## src/rtl/execute_pkg.sv

```systemverilog
// Shared definitions for the minuteCore execute stage: ALU opcodes,
// branch types, shifter FSM states and a small opcode helper.
package execute_pkg;

    // Width of a shift amount; the serial shifter walks at most 31 steps.
    localparam int SHAMT_W = 5;

    // ALU operation codes as driven by decode; 11..15 fall back to ADD.
    typedef enum logic [3:0] {
        ALU_ADD   = 4'd0,
        ALU_SUB   = 4'd1,
        ALU_SLT   = 4'd2,
        ALU_SLTU  = 4'd3,
        ALU_XOR   = 4'd4,
        ALU_OR    = 4'd5,
        ALU_AND   = 4'd6,
        ALU_SLL   = 4'd7,
        ALU_SRL   = 4'd8,
        ALU_SRA   = 4'd9,
        ALU_PASSB = 4'd10
    } alu_op_e;

    // Control-transfer kinds; 9..15 behave as no branch.
    typedef enum logic [3:0] {
        BR_NONE = 4'd0,
        BR_BEQ  = 4'd1,
        BR_BNE  = 4'd2,
        BR_BLT  = 4'd3,
        BR_BGE  = 4'd4,
        BR_BLTU = 4'd5,
        BR_BGEU = 4'd6,
        BR_JAL  = 4'd7,
        BR_JALR = 4'd8
    } br_type_e;

    // Serial shifter control states.
    typedef enum logic {
        ST_IDLE  = 1'b0,
        ST_SHIFT = 1'b1
    } shift_state_e;

    // True for the three opcodes that may be handed to the serial shifter.
    function automatic logic is_shift_op(input alu_op_e op);
        return (op == ALU_SLL) || (op == ALU_SRL) || (op == ALU_SRA);
    endfunction

endpackage

```

## src/rtl/execute_shifter.sv

```systemverilog
// Serial one-bit-per-cycle shifter with its step counter. The final step
// is presented combinationally on o_result together with o_done so the
// execute stage can register it on the same edge the FSM returns to idle.
module shifter
    import execute_pkg::*;
#(
    parameter int XLEN = 32
) (
    input  logic               clk,
    input  logic               reset,
    input  logic               i_start,
    input  logic [SHAMT_W-1:0] i_shamt,
    input  alu_op_e            i_type,
    input  logic [XLEN-1:0]    i_operand,
    input  logic               i_stall,
    output logic               o_busy,
    output logic               o_done,
    output logic [XLEN-1:0]    o_result
);

    shift_state_e       r_state;
    logic [SHAMT_W-1:0] r_count;
    logic [XLEN-1:0]    r_value;
    alu_op_e            r_type;
    logic [XLEN-1:0]    w_next;

    // One-bit shift of the working value in the captured direction.
    always_comb begin
        // NOTE: default every always_comb output first so no path infers a latch.
        w_next = r_value;
        case (r_type)
            ALU_SLL: w_next = {r_value[XLEN-2:0], 1'b0};
            ALU_SRL: w_next = {1'b0, r_value[XLEN-1:1]};
            default: w_next = {r_value[XLEN-1], r_value[XLEN-1:1]};
        endcase
    end

    assign o_busy   = (r_state == ST_SHIFT);
    assign o_done   = o_busy && !i_stall && (r_count == SHAMT_W'(1));
    assign o_result = w_next;

    // Load on start, then step once per unstalled cycle until the count expires.
    always_ff @(posedge clk or posedge reset) begin
        // NOTE: reset clears the working value too, so an aborted shift leaves no residue.
        if (reset) begin
            r_state <= ST_IDLE;
            r_count <= '0;
            r_value <= '0;
            r_type  <= ALU_SLL;
        end else begin
            // NOTE: non-blocking assignments keep every register sampling pre-edge values.
            case (r_state)
                ST_IDLE: begin
                    if (i_start && (i_shamt != '0)) begin
                        r_value <= i_operand;
                        r_count <= i_shamt;
                        r_type  <= i_type;
                        r_state <= ST_SHIFT;
                    end
                end
                ST_SHIFT: begin
                    if (!i_stall) begin
                        r_value <= w_next;
                        r_count <= r_count - SHAMT_W'(1);
                        if (r_count == SHAMT_W'(1)) begin
                            r_state <= ST_IDLE;
                        end
                    end
                end
                default: r_state <= ST_IDLE;
            endcase
        end
    end

endmodule

```

## src/rtl/execute.sv

```systemverilog
// minuteCore execute stage: ALU, branch resolution, redirect generation and
// the output register towards memory/writeback. Non-zero shifts are handed
// to the serial shifter, which holds fetch/decode through stall_out.
module execute
    import execute_pkg::*;
#(
    parameter int XLEN   = 32,
    parameter int REG_AW = 5
) (
    input  logic              clk,
    input  logic              reset,
    input  logic              pipeline_in_valid,
    input  logic [XLEN-1:0]   PC_in,
    input  logic [3:0]        alu_op,
    input  logic [3:0]        br_type,
    input  logic              op_b_sel,
    input  logic [XLEN-1:0]   rs1_data,
    input  logic [XLEN-1:0]   rs2_data,
    input  logic [XLEN-1:0]   imm,
    input  logic [REG_AW-1:0] rd_addr_in,
    input  logic              stall,
    output logic              stall_out,
    output logic              flush,
    output logic [XLEN-1:0]   flush_addr,
    output logic              pipeline_out_valid,
    output logic [XLEN-1:0]   PC_out,
    output logic [XLEN-1:0]   result,
    output logic [XLEN-1:0]   store_data,
    output logic [REG_AW-1:0] rd_addr_out
);

    alu_op_e            w_op;
    br_type_e           w_br;
    logic [XLEN-1:0]    w_op_b;
    logic [SHAMT_W-1:0] w_shamt;
    logic [XLEN-1:0]    w_alu;
    logic               w_eq;
    logic               w_lt;
    logic               w_ltu;
    logic               w_taken;
    logic [XLEN-1:0]    w_jalr_sum;
    logic [XLEN-1:0]    w_target;
    logic [XLEN-1:0]    w_wb_value;
    logic               w_accept;
    logic               w_shift_start;
    logic               w_shift_busy;
    logic               w_shift_done;
    logic [XLEN-1:0]    w_shift_result;

    logic               r_valid;
    logic               r_flush;
    logic [XLEN-1:0]    r_flush_addr;
    logic [XLEN-1:0]    r_pc;
    logic [XLEN-1:0]    r_result;
    logic [XLEN-1:0]    r_store;
    logic [REG_AW-1:0]  r_rd;
    logic [XLEN-1:0]    r_pend_pc;
    logic [XLEN-1:0]    r_pend_store;
    logic [REG_AW-1:0]  r_pend_rd;

    assign w_op    = alu_op_e'(alu_op);
    assign w_br    = br_type_e'(br_type);
    assign w_op_b  = op_b_sel ? imm : rs2_data;
    assign w_shamt = w_op_b[SHAMT_W-1:0];

    // A wrong-path instruction arriving during a redirect is never accepted.
    assign w_accept      = pipeline_in_valid && !stall_out && !r_flush;
    assign w_shift_start = w_accept && is_shift_op(w_op) && (w_shamt != '0);
    assign stall_out     = stall || w_shift_busy;

    // Single-cycle ALU; shift opcodes only land here when the amount is zero.
    always_comb begin
        w_alu = rs1_data + w_op_b;
        case (w_op)
            ALU_SUB:   w_alu = rs1_data - w_op_b;
            ALU_SLT:   w_alu = XLEN'($signed(rs1_data) < $signed(w_op_b));
            ALU_SLTU:  w_alu = XLEN'(rs1_data < w_op_b);
            ALU_XOR:   w_alu = rs1_data ^ w_op_b;
            ALU_OR:    w_alu = rs1_data | w_op_b;
            ALU_AND:   w_alu = rs1_data & w_op_b;
            ALU_SLL,
            ALU_SRL,
            ALU_SRA:   w_alu = rs1_data;
            ALU_PASSB: w_alu = w_op_b;
            default:   w_alu = rs1_data + w_op_b;
        endcase
    end

    // Branch conditions always compare the two register operands.
    assign w_eq  = (rs1_data == rs2_data);
    assign w_lt  = ($signed(rs1_data) < $signed(rs2_data));
    assign w_ltu = (rs1_data < rs2_data);

    // Resolve whether the control transfer is taken.
    always_comb begin
        w_taken = 1'b0;
        case (w_br)
            BR_BEQ:  w_taken = w_eq;
            BR_BNE:  w_taken = !w_eq;
            BR_BLT:  w_taken = w_lt;
            BR_BGE:  w_taken = !w_lt;
            BR_BLTU: w_taken = w_ltu;
            BR_BGEU: w_taken = !w_ltu;
            BR_JAL,
            BR_JALR: w_taken = 1'b1;
            default: w_taken = 1'b0;
        endcase
    end

    assign w_jalr_sum = rs1_data + imm;
    assign w_target   = (w_br == BR_JALR) ? {w_jalr_sum[XLEN-1:1], 1'b0} : (PC_in + imm);
    assign w_wb_value = ((w_br == BR_JAL) || (w_br == BR_JALR)) ? (PC_in + XLEN'(4)) : w_alu;

    shifter #(
        .XLEN (XLEN)
    ) u_shifter (
        .clk       (clk),
        .reset     (reset),
        .i_start   (w_shift_start),
        .i_shamt   (w_shamt),
        .i_type    (w_op),
        .i_operand (rs1_data),
        .i_stall   (stall),
        .o_busy    (w_shift_busy),
        .o_done    (w_shift_done),
        .o_result  (w_shift_result)
    );

    // Capture the side-band fields of a shift so completion does not rely on decode holding them.
    always_ff @(posedge clk or posedge reset) begin
        if (reset) begin
            r_pend_pc    <= '0;
            r_pend_store <= '0;
            r_pend_rd    <= '0;
        end else if (w_shift_start) begin
            r_pend_pc    <= PC_in;
            r_pend_store <= rs2_data;
            r_pend_rd    <= rd_addr_in;
        end
    end

    // Output register: holds on stall, otherwise loads a new or completing instruction.
    always_ff @(posedge clk or posedge reset) begin
        if (reset) begin
            r_valid      <= 1'b0;
            r_flush      <= 1'b0;
            r_flush_addr <= '0;
            r_pc         <= '0;
            r_result     <= '0;
            r_store      <= '0;
            r_rd         <= '0;
        end else if (!stall) begin
            r_valid      <= 1'b0;
            r_flush      <= 1'b0;
            r_flush_addr <= '0;
            if (w_accept && !w_shift_start) begin
                r_valid      <= 1'b1;
                r_pc         <= PC_in;
                r_result     <= w_wb_value;
                r_store      <= rs2_data;
                r_rd         <= rd_addr_in;
                r_flush      <= w_taken;
                r_flush_addr <= w_taken ? w_target : '0;
            end else if (w_shift_done) begin
                r_valid  <= 1'b1;
                r_pc     <= r_pend_pc;
                r_result <= w_shift_result;
                r_store  <= r_pend_store;
                r_rd     <= r_pend_rd;
            end
        end
    end

    assign pipeline_out_valid = r_valid;
    assign flush              = r_flush;
    assign flush_addr         = r_flush_addr;
    assign PC_out             = r_pc;
    assign result             = r_result;
    assign store_data         = r_store;
    assign rd_addr_out        = r_rd;

endmodule

```

## config.mk

```make
export PLATFORM = asap7
export DESIGN_NAME = execute
export DESIGN_NICKNAME = d
export VERILOG_FILES = /design/src/rtl/execute_pkg.sv /design/src/rtl/execute_shifter.sv /design/src/rtl/execute.sv
export SDC_FILE = /design/constraint.sdc
export NUM_CORES = 1
export LEC_CHECK = 0
export BUFFER_PORTS_ARGS = -buffer_cell BUFx2_ASAP7_75t_R
export CAP_MARGIN = 20
export CORE_MARGIN = 1.5
export CORE_UTILIZATION = 63
export CORNER = TC
export DETAILED_ROUTE_END_ITERATION = 8
export HOLD_SLACK_MARGIN = 5.0
export PLACE_DENSITY = 0.91
export SLEW_MARGIN = 5
export SYNTH_ARGS = -nofsm -noshare
export SYNTH_HDL_FRONTEND = slang
export SYNTH_HIERARCHICAL = 1
export SYNTH_MINIMUM_KEEP_SIZE = 0
export SYNTH_SLANG_ARGS = --single-unit
export TNS_END_PERCENT = 30
```

## constraint.sdc

```tcl
# times in ps, capacitances in fF
create_clock -name clk -period 990 [get_ports clk]
set_clock_uncertainty 15 [all_clocks]
set_input_delay 99 -clock clk [delete_from_list [all_inputs] [get_ports clk]]
set_output_delay 99 -clock clk [all_outputs]
set_load 1 [all_outputs]
```

==> flow_metrics.env, run 1 <==
export IMPL_powerDensity_mw_per_mm2=4540
export IMPL_yosys_area_top_type_share_pct=25.0
export IMPL_setup_tns_ps=0
export IMPL_grtUsageTotal_pct=16.0
export IMPL_cap_violations=0
export IMPL_grt_pass1_vias=26800
export IMPL_fp_dieH_um=27.3
export IMPL_drt_first_iter_violations=986
export IMPL_placed_area_sq_um=393
export IMPL_ant_nets=0
export IMPL_cts_htree_levels=1
export IMPL_worst_slack_ps=342
export IMPL_area_growth_pct=6.96
export IMPL_synthMostInstantiatedCell="AO21x1"
export IMPL_routed_wl_mm=10.4
export IMPL_async_flop_share_pct=100
export IMPL_root_buffer="BUFx8"
export IMPL_end_kind="register"
export IMPL_netlist_area_sq_um=373
export IMPL_cts_buffer_depth=3
export IMPL_setup_violations=0
export IMPL_rsz0062_at_grt="no"
export IMPL_period_minus_slack_ps=648
export IMPL_ys_warn_count=33
export IMPL_drt_m2_wl_mm=2.93
export IMPL_period_share_pct=65.5
export IMPL_vias=31400
export IMPL_final_util_pct=68.4
export IMPL_ir_drop_mv=3.05
export IMPL_p_total_uw=1810
export IMPL_synth_common_cells="495 x AO21x1, 320 x INVx1, 246 x BUFx2, 246 x DFFASRHQNx1, 234 x AND2x2"
export IMPL_route_detailed_drc=0
export IMPL_fin_nets=3521
export IMPL_violations="slew limit"
export IMPL_hold_viol=0
export IMPL_cts_resized=0
export IMPL_hold_class="in -> reg"
export IMPL_via_per_inst=8.82
export IMPL_required_ps=1039
export IMPL_initial_core_util_pct=63.9
export IMPL_drive_gt1_share_pct=39.9
export IMPL_crit_type="in -> reg"
export IMPL_timing_final_max_slew_violations=19
export IMPL_gp_congestion=0.672
export IMPL_design_area_sq_um=399
export IMPL_synthFlopType="DFFASRHQNx1"
export IMPL_path_clk_slew_ps=17
export IMPL_clk_latency_ps=91
export IMPL_drt_wirelength_per_cell_um=2.92
export IMPL_die_area_sq_um=748
export IMPL_synth_seq_area_share_pct=25.0
export IMPL_m4WireLength_mm=1.87
export IMPL_critPathLaunchType="input port"
export IMPL_yosysUniqueCellTypes=50
export IMPL_fmax_ghz=1.54
export IMPL_hold_buffers=0
export IMPL_core_region_area_sq_um=584
export IMPL_overflow=0
export IMPL_synth_seq_cells=246
export IMPL_synth_top_cell_by_area="DFFASRHQNx1"
export IMPL_p_leak_uw=0.285
export IMPL_num_rows=89
export IMPL_critPathArrivalTime_ps=697
export IMPL_hpwlAfterDp_mm=7.92
export IMPL_tritoncts="done"
export IMPL_cts_buffers=16
export IMPL_clkSinkCount=246
export IMPL_synth_area_leaders="DFFASRHQNx1 25%, AO21x1 12%, XNOR2x2 6.8%, AND2x2 5.5%, OA21x2 4.9%"
export IMPL_critPathMaxFanout=52
export IMPL_grt_pass1_wl_mm=15.2
export IMPL_drtPass1Iterations=6
export IMPL_io_pins=282
export IMPL_synthCells=3059
export IMPL_die_w_um=27.3
export IMPL_diodes=0
export IMPL_outcome="finished with violations"
export IMPL_grt_max_degree=113
export IMPL_dp_slack_ps=260
export IMPL_top_layer="M7"
export IMPL_max_slew_margin_rel_pct=-1.29
export IMPL_portBuffers=281
export IMPL_syn_area_per_cell_sq_um=0.122
export IMPL_post_cts_repair_setup_buffers=0
export IMPL_wl_m3_mm=5.15
export IMPL_tightest_slew_ps=324
-- cell usage in the layout (no fill, tap or decap), drive strengths merged, types with 36 or more instances in the layout --
master,instances
OA211,136
AND3,113
DFFASRHQN,246
XOR2,105
AO221,73
INV,329
NAND2,101
TIEHI,246
AND4,38
OR3,66
BUF,325
AOI21,78
AO21,495
OR2,42
AOI22,36
AO22,49
OA21,181
MAJ,112
XNOR2,160
NOR2,68
AND2,234
-- routing by layer --
metal  up-vias  GRT usage [%]
M5          22           3.63
M4         367           5.45
M1       11000              -
M6           2              0
M3        3141           34.1
M7           -              0
M2       16800           34.7
-- critical path: stages --
cell,delay [ps]
BUFx2,18
BUFx3,50
AND2x2,45
AO21x1,47
INVx1,36
FAx1,35
INVx1,22
FAx1,30
MAJx2,41
AO21x1,32
NAND3x1,30
AOI21x1,17
OR3x1,37
AO221x1,36
AO21x1,26
XOR2x2,32
AO221x1,26
AO221x2,28
-- registers in the layout, indices dropped and copies added, names as in the netlist --
register and count:
r_pend_pc 32, store_data 32, PC_out 32, u_shifter/r_value 32
u_shifter/o_busy 1, pipeline_out_valid 1, u_shifter/r_count 5, r_pend_store 32
u_shifter/r_type 4, rd_addr_out 5, flush 1, r_pend_rd 5
flush_addr 32, result 32
-- area by class of cell --
cell class / count / area, sq um
inverters: 322 / 14.2
multi-input cells: 2230 / 246
clock inverters: 8 / 0.948
flip-flops and latches: 246 / 93.3
repair buffers: 306 / 23.5
tie cells: 246 / 10.8
fillers: 3081 / 185
well taps: 178 / 5.19
clock buffers: 19 / 5.26
-- where the power goes --
part / switching (uW) / leakage (uW) / internal, uW
clock network: 115 / 0.00907 / 116
logic: 514 / 0.233 / 540
registers: 59.5 / 0.0427 / 470
total: 688 / 0.285 / 1130
-- worst paths after layout --
kind                                 startpoint                    to  slack (ps)  cells after the start
max                                    op_b_sel            result[31]         342                     18
min                               rd_addr_in[1]        rd_addr_out[1]          20                      2
max reg2reg                    u_shifter/o_busy            result[28]         419                      9
min reg2reg                u_shifter/r_value[6]  u_shifter/r_value[6]          45                      1
max in group asynchronous                 reset         r_pend_pc[18]         716                      4
min in group asynchronous                 reset        store_data[30]          25                      2
-- logic make-up after synthesis --
group	share of synthesized area [%]
AO/OA/AOI/OAI	33.3
XOR/XNOR	11.4
adder cells (fa/ha/maj)	4.32
buffers and inverters	9.04
flip-flops	25.0
other	0.0234
AND/OR/NAND/NOR	16.9
-- stage by stage --
| stage | hold WS, ps | std cells |
|---|---|---|
| detailed placement | 43.3 | 3527 |
| floorplan | 40.2 | 3303 |
| CTS | 16.5 | 3554 |
| global route | 16.2 | 3555 |
| finish | 19.5 | 3555 |
| global placement | 44.7 | 3525 |
No activity file was read; power rests on OpenSTA's default activity.
==> inputs of run 2 (changes only) <==
- CORE_UTILIZATION: 63 -> 61
- PLACE_DENSITY: 0.91 -> 0.88
- clock period: 990 -> 600 ps (I/O delays scaled with it)
==> flow_metrics.env, run 2 (same netlist as run 1, synthesis figures left out) <==
export IMPL_io_pins=282
export IMPL_grt_busiest_layer="M2"
export IMPL_route_detailed_drc=0
export IMPL_tritoncts="done"
export IMPL_p_leak_uw=0.301
export IMPL_p_total_uw=3020
export IMPL_grt_pass1_vias=27400
export IMPL_layout_common_cells="495 x AO21x1, 385 x BUFx2, 318 x INVx1"
export IMPL_root_buffer="BUFx8"
export IMPL_use_m3_pct=32.8
export IMPL_clkSinkCount=246
export IMPL_core_region_area_sq_um=606
export IMPL_drtPass1Iterations=7
export IMPL_post_cts_repair_setup_buffers=0
export IMPL_final_common_cell="AO21x1"
export IMPL_whs_ps=9.24
export IMPL_path_cells="INVx1, NOR2x1, AND3x1, AND2x2, NAND2x1, NAND2x1, BUFx24, OA211x2, AO21x1"
export IMPL_drt_wirelength_per_cell_um=2.88
export IMPL_r2r_start="u_shifter/o_busy"
export IMPL_overflow=0
export IMPL_fin_nets=3669
export IMPL_crit_type="reg -> reg"
export IMPL_critPathMaxFanout=79
export IMPL_layout_cells_non_filler=3706
export IMPL_portBuffers=281
export IMPL_gr_usage_m2_pct=35.0
export IMPL_grt_pass1_wl_mm=15.6
export IMPL_critPathArrivalTime_ps=603
export IMPL_drive_gt1_share_pct=42.5
export IMPL_path_clk_slew_ps=17
export IMPL_clk_latency_ps=89
export IMPL_rsz0062_at_grt="no"
export IMPL_tightest_slew_ps=310
export IMPL_max_slew_margin_rel_pct=3.14
export IMPL_worst_r2r_path_depth=9
export IMPL_dp_cells=3574
export IMPL_die_area_sq_um=770
export IMPL_grt_max_degree=135
export IMPL_via_per_inst=8.67
export IMPL_outcome="completed"
export IMPL_fp_dieH_um=27.7
export IMPL_period_minus_slack_ps=540
export IMPL_initial_core_util_pct=61.6
export IMPL_cts_buffer_depth=3
export IMPL_diodes=0
export IMPL_hold_viol=0
export IMPL_grtUsageTotal_pct=15.9
export IMPL_hold_class="in -> async"
export IMPL_period_share_pct=90.1
export IMPL_wl_m3_mm=5.18
export IMPL_hpwlAfterDp_mm=8.12
export IMPL_cts_htree_levels=1
export IMPL_m4_usage_pct=5.32
export IMPL_ant_nets=0
export IMPL_timing_final_max_slew_violations=0
export IMPL_drt_first_iter_violations=1082
export IMPL_setup_violations=0
export IMPL_rrSetupSlack_ps=60
export IMPL_slowest_delay_ps=89
export IMPL_ir_drop_mv=3.28
export IMPL_cap_violations=0
export IMPL_crit_slowest_cell="OA211x2"
export IMPL_cts_buffers=16
export IMPL_powerDensity_mw_per_mm2=7340
export IMPL_placed_area_sq_um=397
export IMPL_vias=32100
export IMPL_num_rows=91
export IMPL_required_ps=662
export IMPL_design_area_sq_um=412
export IMPL_drt_m2_wl_mm=3.06
export IMPL_fmax_ghz=1.85
export IMPL_m4WireLength_mm=1.90
export IMPL_worst_slack_ps=59.6
export IMPL_gp_congestion=0.673
export IMPL_cpMostUsedCell="NAND2x1"
export IMPL_area_growth_pct=10.4
export IMPL_critPathLaunchType="register"
export IMPL_dp_slack_ps=20.5
export IMPL_end_kind="register"
export IMPL_routed_wl_mm=10.7
export IMPL_die_w_um=27.7
export IMPL_crit_path_start="u_shifter/o_busy"
## run 2: changes by cell type in the layout (fill, tap and decap cells not counted), sizes merged
cell | previous run | this run
BUF | 325 | 477
CKINVDC | 1 | 0
INV | 329 | 325
## run 2: final cells by class
type,instances,area [sq um]
repair buffers,454,36.0
tie cells,246,10.8
clock buffers,23,5.99
fillers,3242,194
well taps,182,5.31
clock inverters,3,0.277
multi-input cells,2230,246
flip-flops and latches,246,93.3
inverters,322,14.2
## run 2: worst paths after layout
kind	endpoint
worst max-delay path	PC_out[9]
worst max register to register	PC_out[9]
worst min-delay path	result[15]
min in group clk	store_data[28]
max in group asynchronous	flush_addr[12]
worst min register to register	u_shifter/r_value[3]
## run 2: timing repair
item,4_1_cts,5_1_grt
endpoints found under the hold margin,202,0
hold buffers,103,0
resized for setup,0,0
## run 2: where the power goes
group / leakage, uW / total, uW / switching (uW) / internal [uW]
clock network: 0.00954 / 390 / 180 / 210
logic: 0.248 / 1760 / 849 / 910
registers: 0.0427 / 876 / 99.6 / 777
## run 2: layer usage
metal	share of wire (%)	up-vias
M1	-	11300
M2	29	17100
M3	49	3282
M4	18	423
M5	4.8	18
M6	0.17	0
M7	0	-
## run 2: stage by stage
stage | setup TNS, ps | util (%)
after floorplan | -57.0 | -
after global placement | 0 | 65.5
after detailed placement | 0 | 65.5
after CTS | 0 | 67.8
after global routing | 0 | 68.0
final | 0 | 68.0
## run 2: critical path: cells and delay by family, from the launching register on
family          cells  cell delay (ps)
flops               1               87
compound gates      2              114
simple gates        5              149
buf+inv             2              103
==> inputs of run 3 (changes only) <==
- ABC_CLOCK_PERIOD_IN_PS: unset -> 600
- PLACE_DENSITY: 0.88 -> 0.89
- SLEW_MARGIN: 5 -> unset
- SYNTH_HIERARCHICAL: 1 -> unset
- SYNTH_MINIMUM_KEEP_SIZE: 0 -> unset
==> flow_metrics.env, run 3 <==
export IMPL_rsz0062_at_grt="no"
export IMPL_synth_seq_cells=246
export IMPL_critPathLaunchType="input port"
export IMPL_fmax_ghz=1.84
export IMPL_synth_common_cells="299 x AO21x1, 251 x INVx1, 246 x DFFASRHQNx1, 243 x AND2x2, 225 x BUFx2"
export IMPL_ys_warn_count=1
export IMPL_hold_buffers=94
export IMPL_cts_htree_levels=1
export IMPL_final_common_cell="BUFx2"
export IMPL_path_cells="BUFx2, BUFx3, AND2x2, AOI21x1, INVx1, AO21x1, AOI22x1, OA21x2, OA21x2, OR3x1, AO221x1, AO31x2, MAJx2, MAJx2, INVx1, FAx1, AO222x2, AO221x1, AO21x1, NOR3x1, AOI221x1"
export IMPL_gp_congestion=0.650
export IMPL_grt_pass1_wl_mm=15.4
export IMPL_power_switching_uw=907
export IMPL_netlist_area_sq_um=353
export IMPL_p_leak_uw=0.310
export IMPL_cts_buffer_depth=3
export IMPL_timing_final_max_slew_violations=0
export IMPL_grtUsageTotal_pct=16.4
export IMPL_tritoncts="done"
export IMPL_required_ps=662
export IMPL_initial_core_util_pct=61.8
export IMPL_synth_seq_area_share_pct=26.4
export IMPL_dp_slack_ps=-23.6
export IMPL_clockPowerShare_pct=15.8
export IMPL_synthFlopType="DFFASRHQNx1"
export IMPL_synthMostInstantiatedCell="AO21x1"
export IMPL_p_int_uw=1550
export IMPL_synth_area_leaders="DFFASRHQNx1 26%, AO21x1 7.4%, XNOR2x2 6.4%, AND2x2 6.0%, AO221x1 5.5%"
export IMPL_routed_wl_mm=10.3
export IMPL_layout_common_cells="376 x BUFx2, 298 x AO21x1, 250 x INVx1"
export IMPL_grt_max_degree=132
export IMPL_combinationalPowerShare_pct=51.4
export IMPL_portBuffers=281
export IMPL_drive_gt1_share_pct=45.3
export IMPL_period_minus_slack_ps=543
export IMPL_end_kind="register"
export IMPL_ir_drop_mv=2.67
export IMPL_fp_dieH_um=27.0
export IMPL_clkSinkCount=246
export IMPL_die_area_sq_um=731
export IMPL_max_slew_margin_rel_pct=7.31
export IMPL_setup_violations=0
export IMPL_clk_latency_ps=89
export IMPL_cp_buffers_inverters=4
export IMPL_hold_class="in -> async"
export IMPL_period_share_pct=90.5
export IMPL_worst_slack_ps=57.1
export IMPL_root_buffer="BUFx8"
export IMPL_design_area_sq_um=404
export IMPL_async_flop_share_pct=100
export IMPL_synth_top_cell_by_area="DFFASRHQNx1"
export IMPL_path_clk_slew_ps=22
export IMPL_grt_pass1_vias=27500
export IMPL_p_seq_share_pct=32.8
export IMPL_diodes=0
export IMPL_crit_slowest_cell="AO222x2"
export IMPL_tightest_slew_ps=297
export IMPL_area_growth_pct=14.6
export IMPL_ant_nets=0
export IMPL_critPathArrivalTime_ps=605
export IMPL_route_detailed_drc=0
export IMPL_via_per_inst=8.57
export IMPL_post_cts_repair_setup_buffers=0
export IMPL_die_w_um=27.0
export IMPL_placed_area_sq_um=390
export IMPL_yosys_area_top_type_share_pct=26.4
export IMPL_slowest_delay_ps=45
export IMPL_vias=30500
export IMPL_fin_nets=3530
export IMPL_yosysUniqueCellTypes=45
export IMPL_hold_viol=0
export IMPL_overflow=0
export IMPL_cap_violations=0
export IMPL_cts_resized=0
export IMPL_critPathMaxFanout=5
export IMPL_num_rows=88
export IMPL_drtPass1Iterations=5
export IMPL_outcome="completed"
export IMPL_powerDensity_mw_per_mm2=6090
export IMPL_drt_first_iter_violations=1140
export IMPL_hpwlAfterDp_mm=8.09
export IMPL_cts_buffers=16
export IMPL_critPathTopFamily="compound AO/OA/AOI/OAI gates"
export IMPL_synthCells=2769
export IMPL_drt_wirelength_per_cell_um=2.90
export IMPL_swShare_pct=36.8
export IMPL_syn_area_per_cell_sq_um=0.127
export IMPL_io_pins=282
export IMPL_core_region_area_sq_um=571
export IMPL_crit_type="in -> reg"
run 3: routing by layer:
metal  vias to the layer above  GRT usage (%)  routed length, um
M1                       10600              -                  -
M4                         377           6.18               2020
M5                          18           4.90                516
M2                       16200           35.9               2880
M7                           -         0.0763                  5
M6                           2        0.00841                 28
M3                        3268           33.1               4900
run 3: final timing paths:
check	start	endpoint	slack (ps)	cells after the start
setup / recovery	op_b_sel	result[31]	57	21
hold / removal	reset	rd_addr_out[4]	0.4	4
setup reg to reg	u_shifter.o_busy	r_pend_store[22]	161	6
hold reg to reg	u_shifter.r_value[0]	u_shifter.r_value[0]	44	1
max in group asynchronous	reset	r_pend_store[19]	369	5
min in group clk	rs2_data[19]	store_data[19]	7	3
run 3: cell type report:
| cell class | instances | area, sq um |
|---|---|---|
| clock buffer | 19 | 5.37 |
| clock inverter | 9 | 1.50 |
| fill | 2706 | 167 |
| inverter | 252 | 11.1 |
| multi-input combinational | 2044 | 232 |
| sequential | 246 | 93.3 |
| tap | 176 | 5.13 |
| tie | 246 | 10.8 |
| timing repair buffer | 571 | 45.3 |
run 3: power by group through the flow:
stage	registers [uW]	logic (uW)	clock network (uW)
after global placement	812	1210	0
after global routing	814	1310	401
after floorplan	795	960	0
after CTS	806	1250	386
after detailed placement	816	1230	0
final	808	1260	388
run 3: per-stage QoR:
step / hold slack [ps] / util, % / total power [uW] / cells / setup TNS (ps)
after detailed placement: 43.0 / 68.4 / 2050 / 3440 / -27.9
after floorplan: 40.2 / - / 1760 / 3014 / -68.3
after global placement: 42.5 / 68.4 / 2020 / 3439 / -13.4
after CTS: 5.46 / 70.8 / 2440 / 3562 / 0
after global routing: 5.26 / 70.8 / 2530 / 3563 / 0
final: 0.382 / 70.8 / 2460 / 3563 / 0
run 3: cell families (layout without fill, tap and decap cells):
family | count (synthesis) | in the layout | synth area share [%]
buffers and inverters | 478 | 851 | 7.82
DFF | 246 | 246 | 26.4
xor gates and xnor gates | 260 | 260 | 11.8
other | 1 | 246 | 0.0124
AOI/OAI and AO/OA | 952 | 952 | 31.1
adders and majority gates | 122 | 122 | 4.68
and+or+nand+nor | 710 | 710 | 18.1
run 3: worst min-delay path: cells and delay by family:
family | cells | cell delay, ps
buffers and inverters | 4 | 77
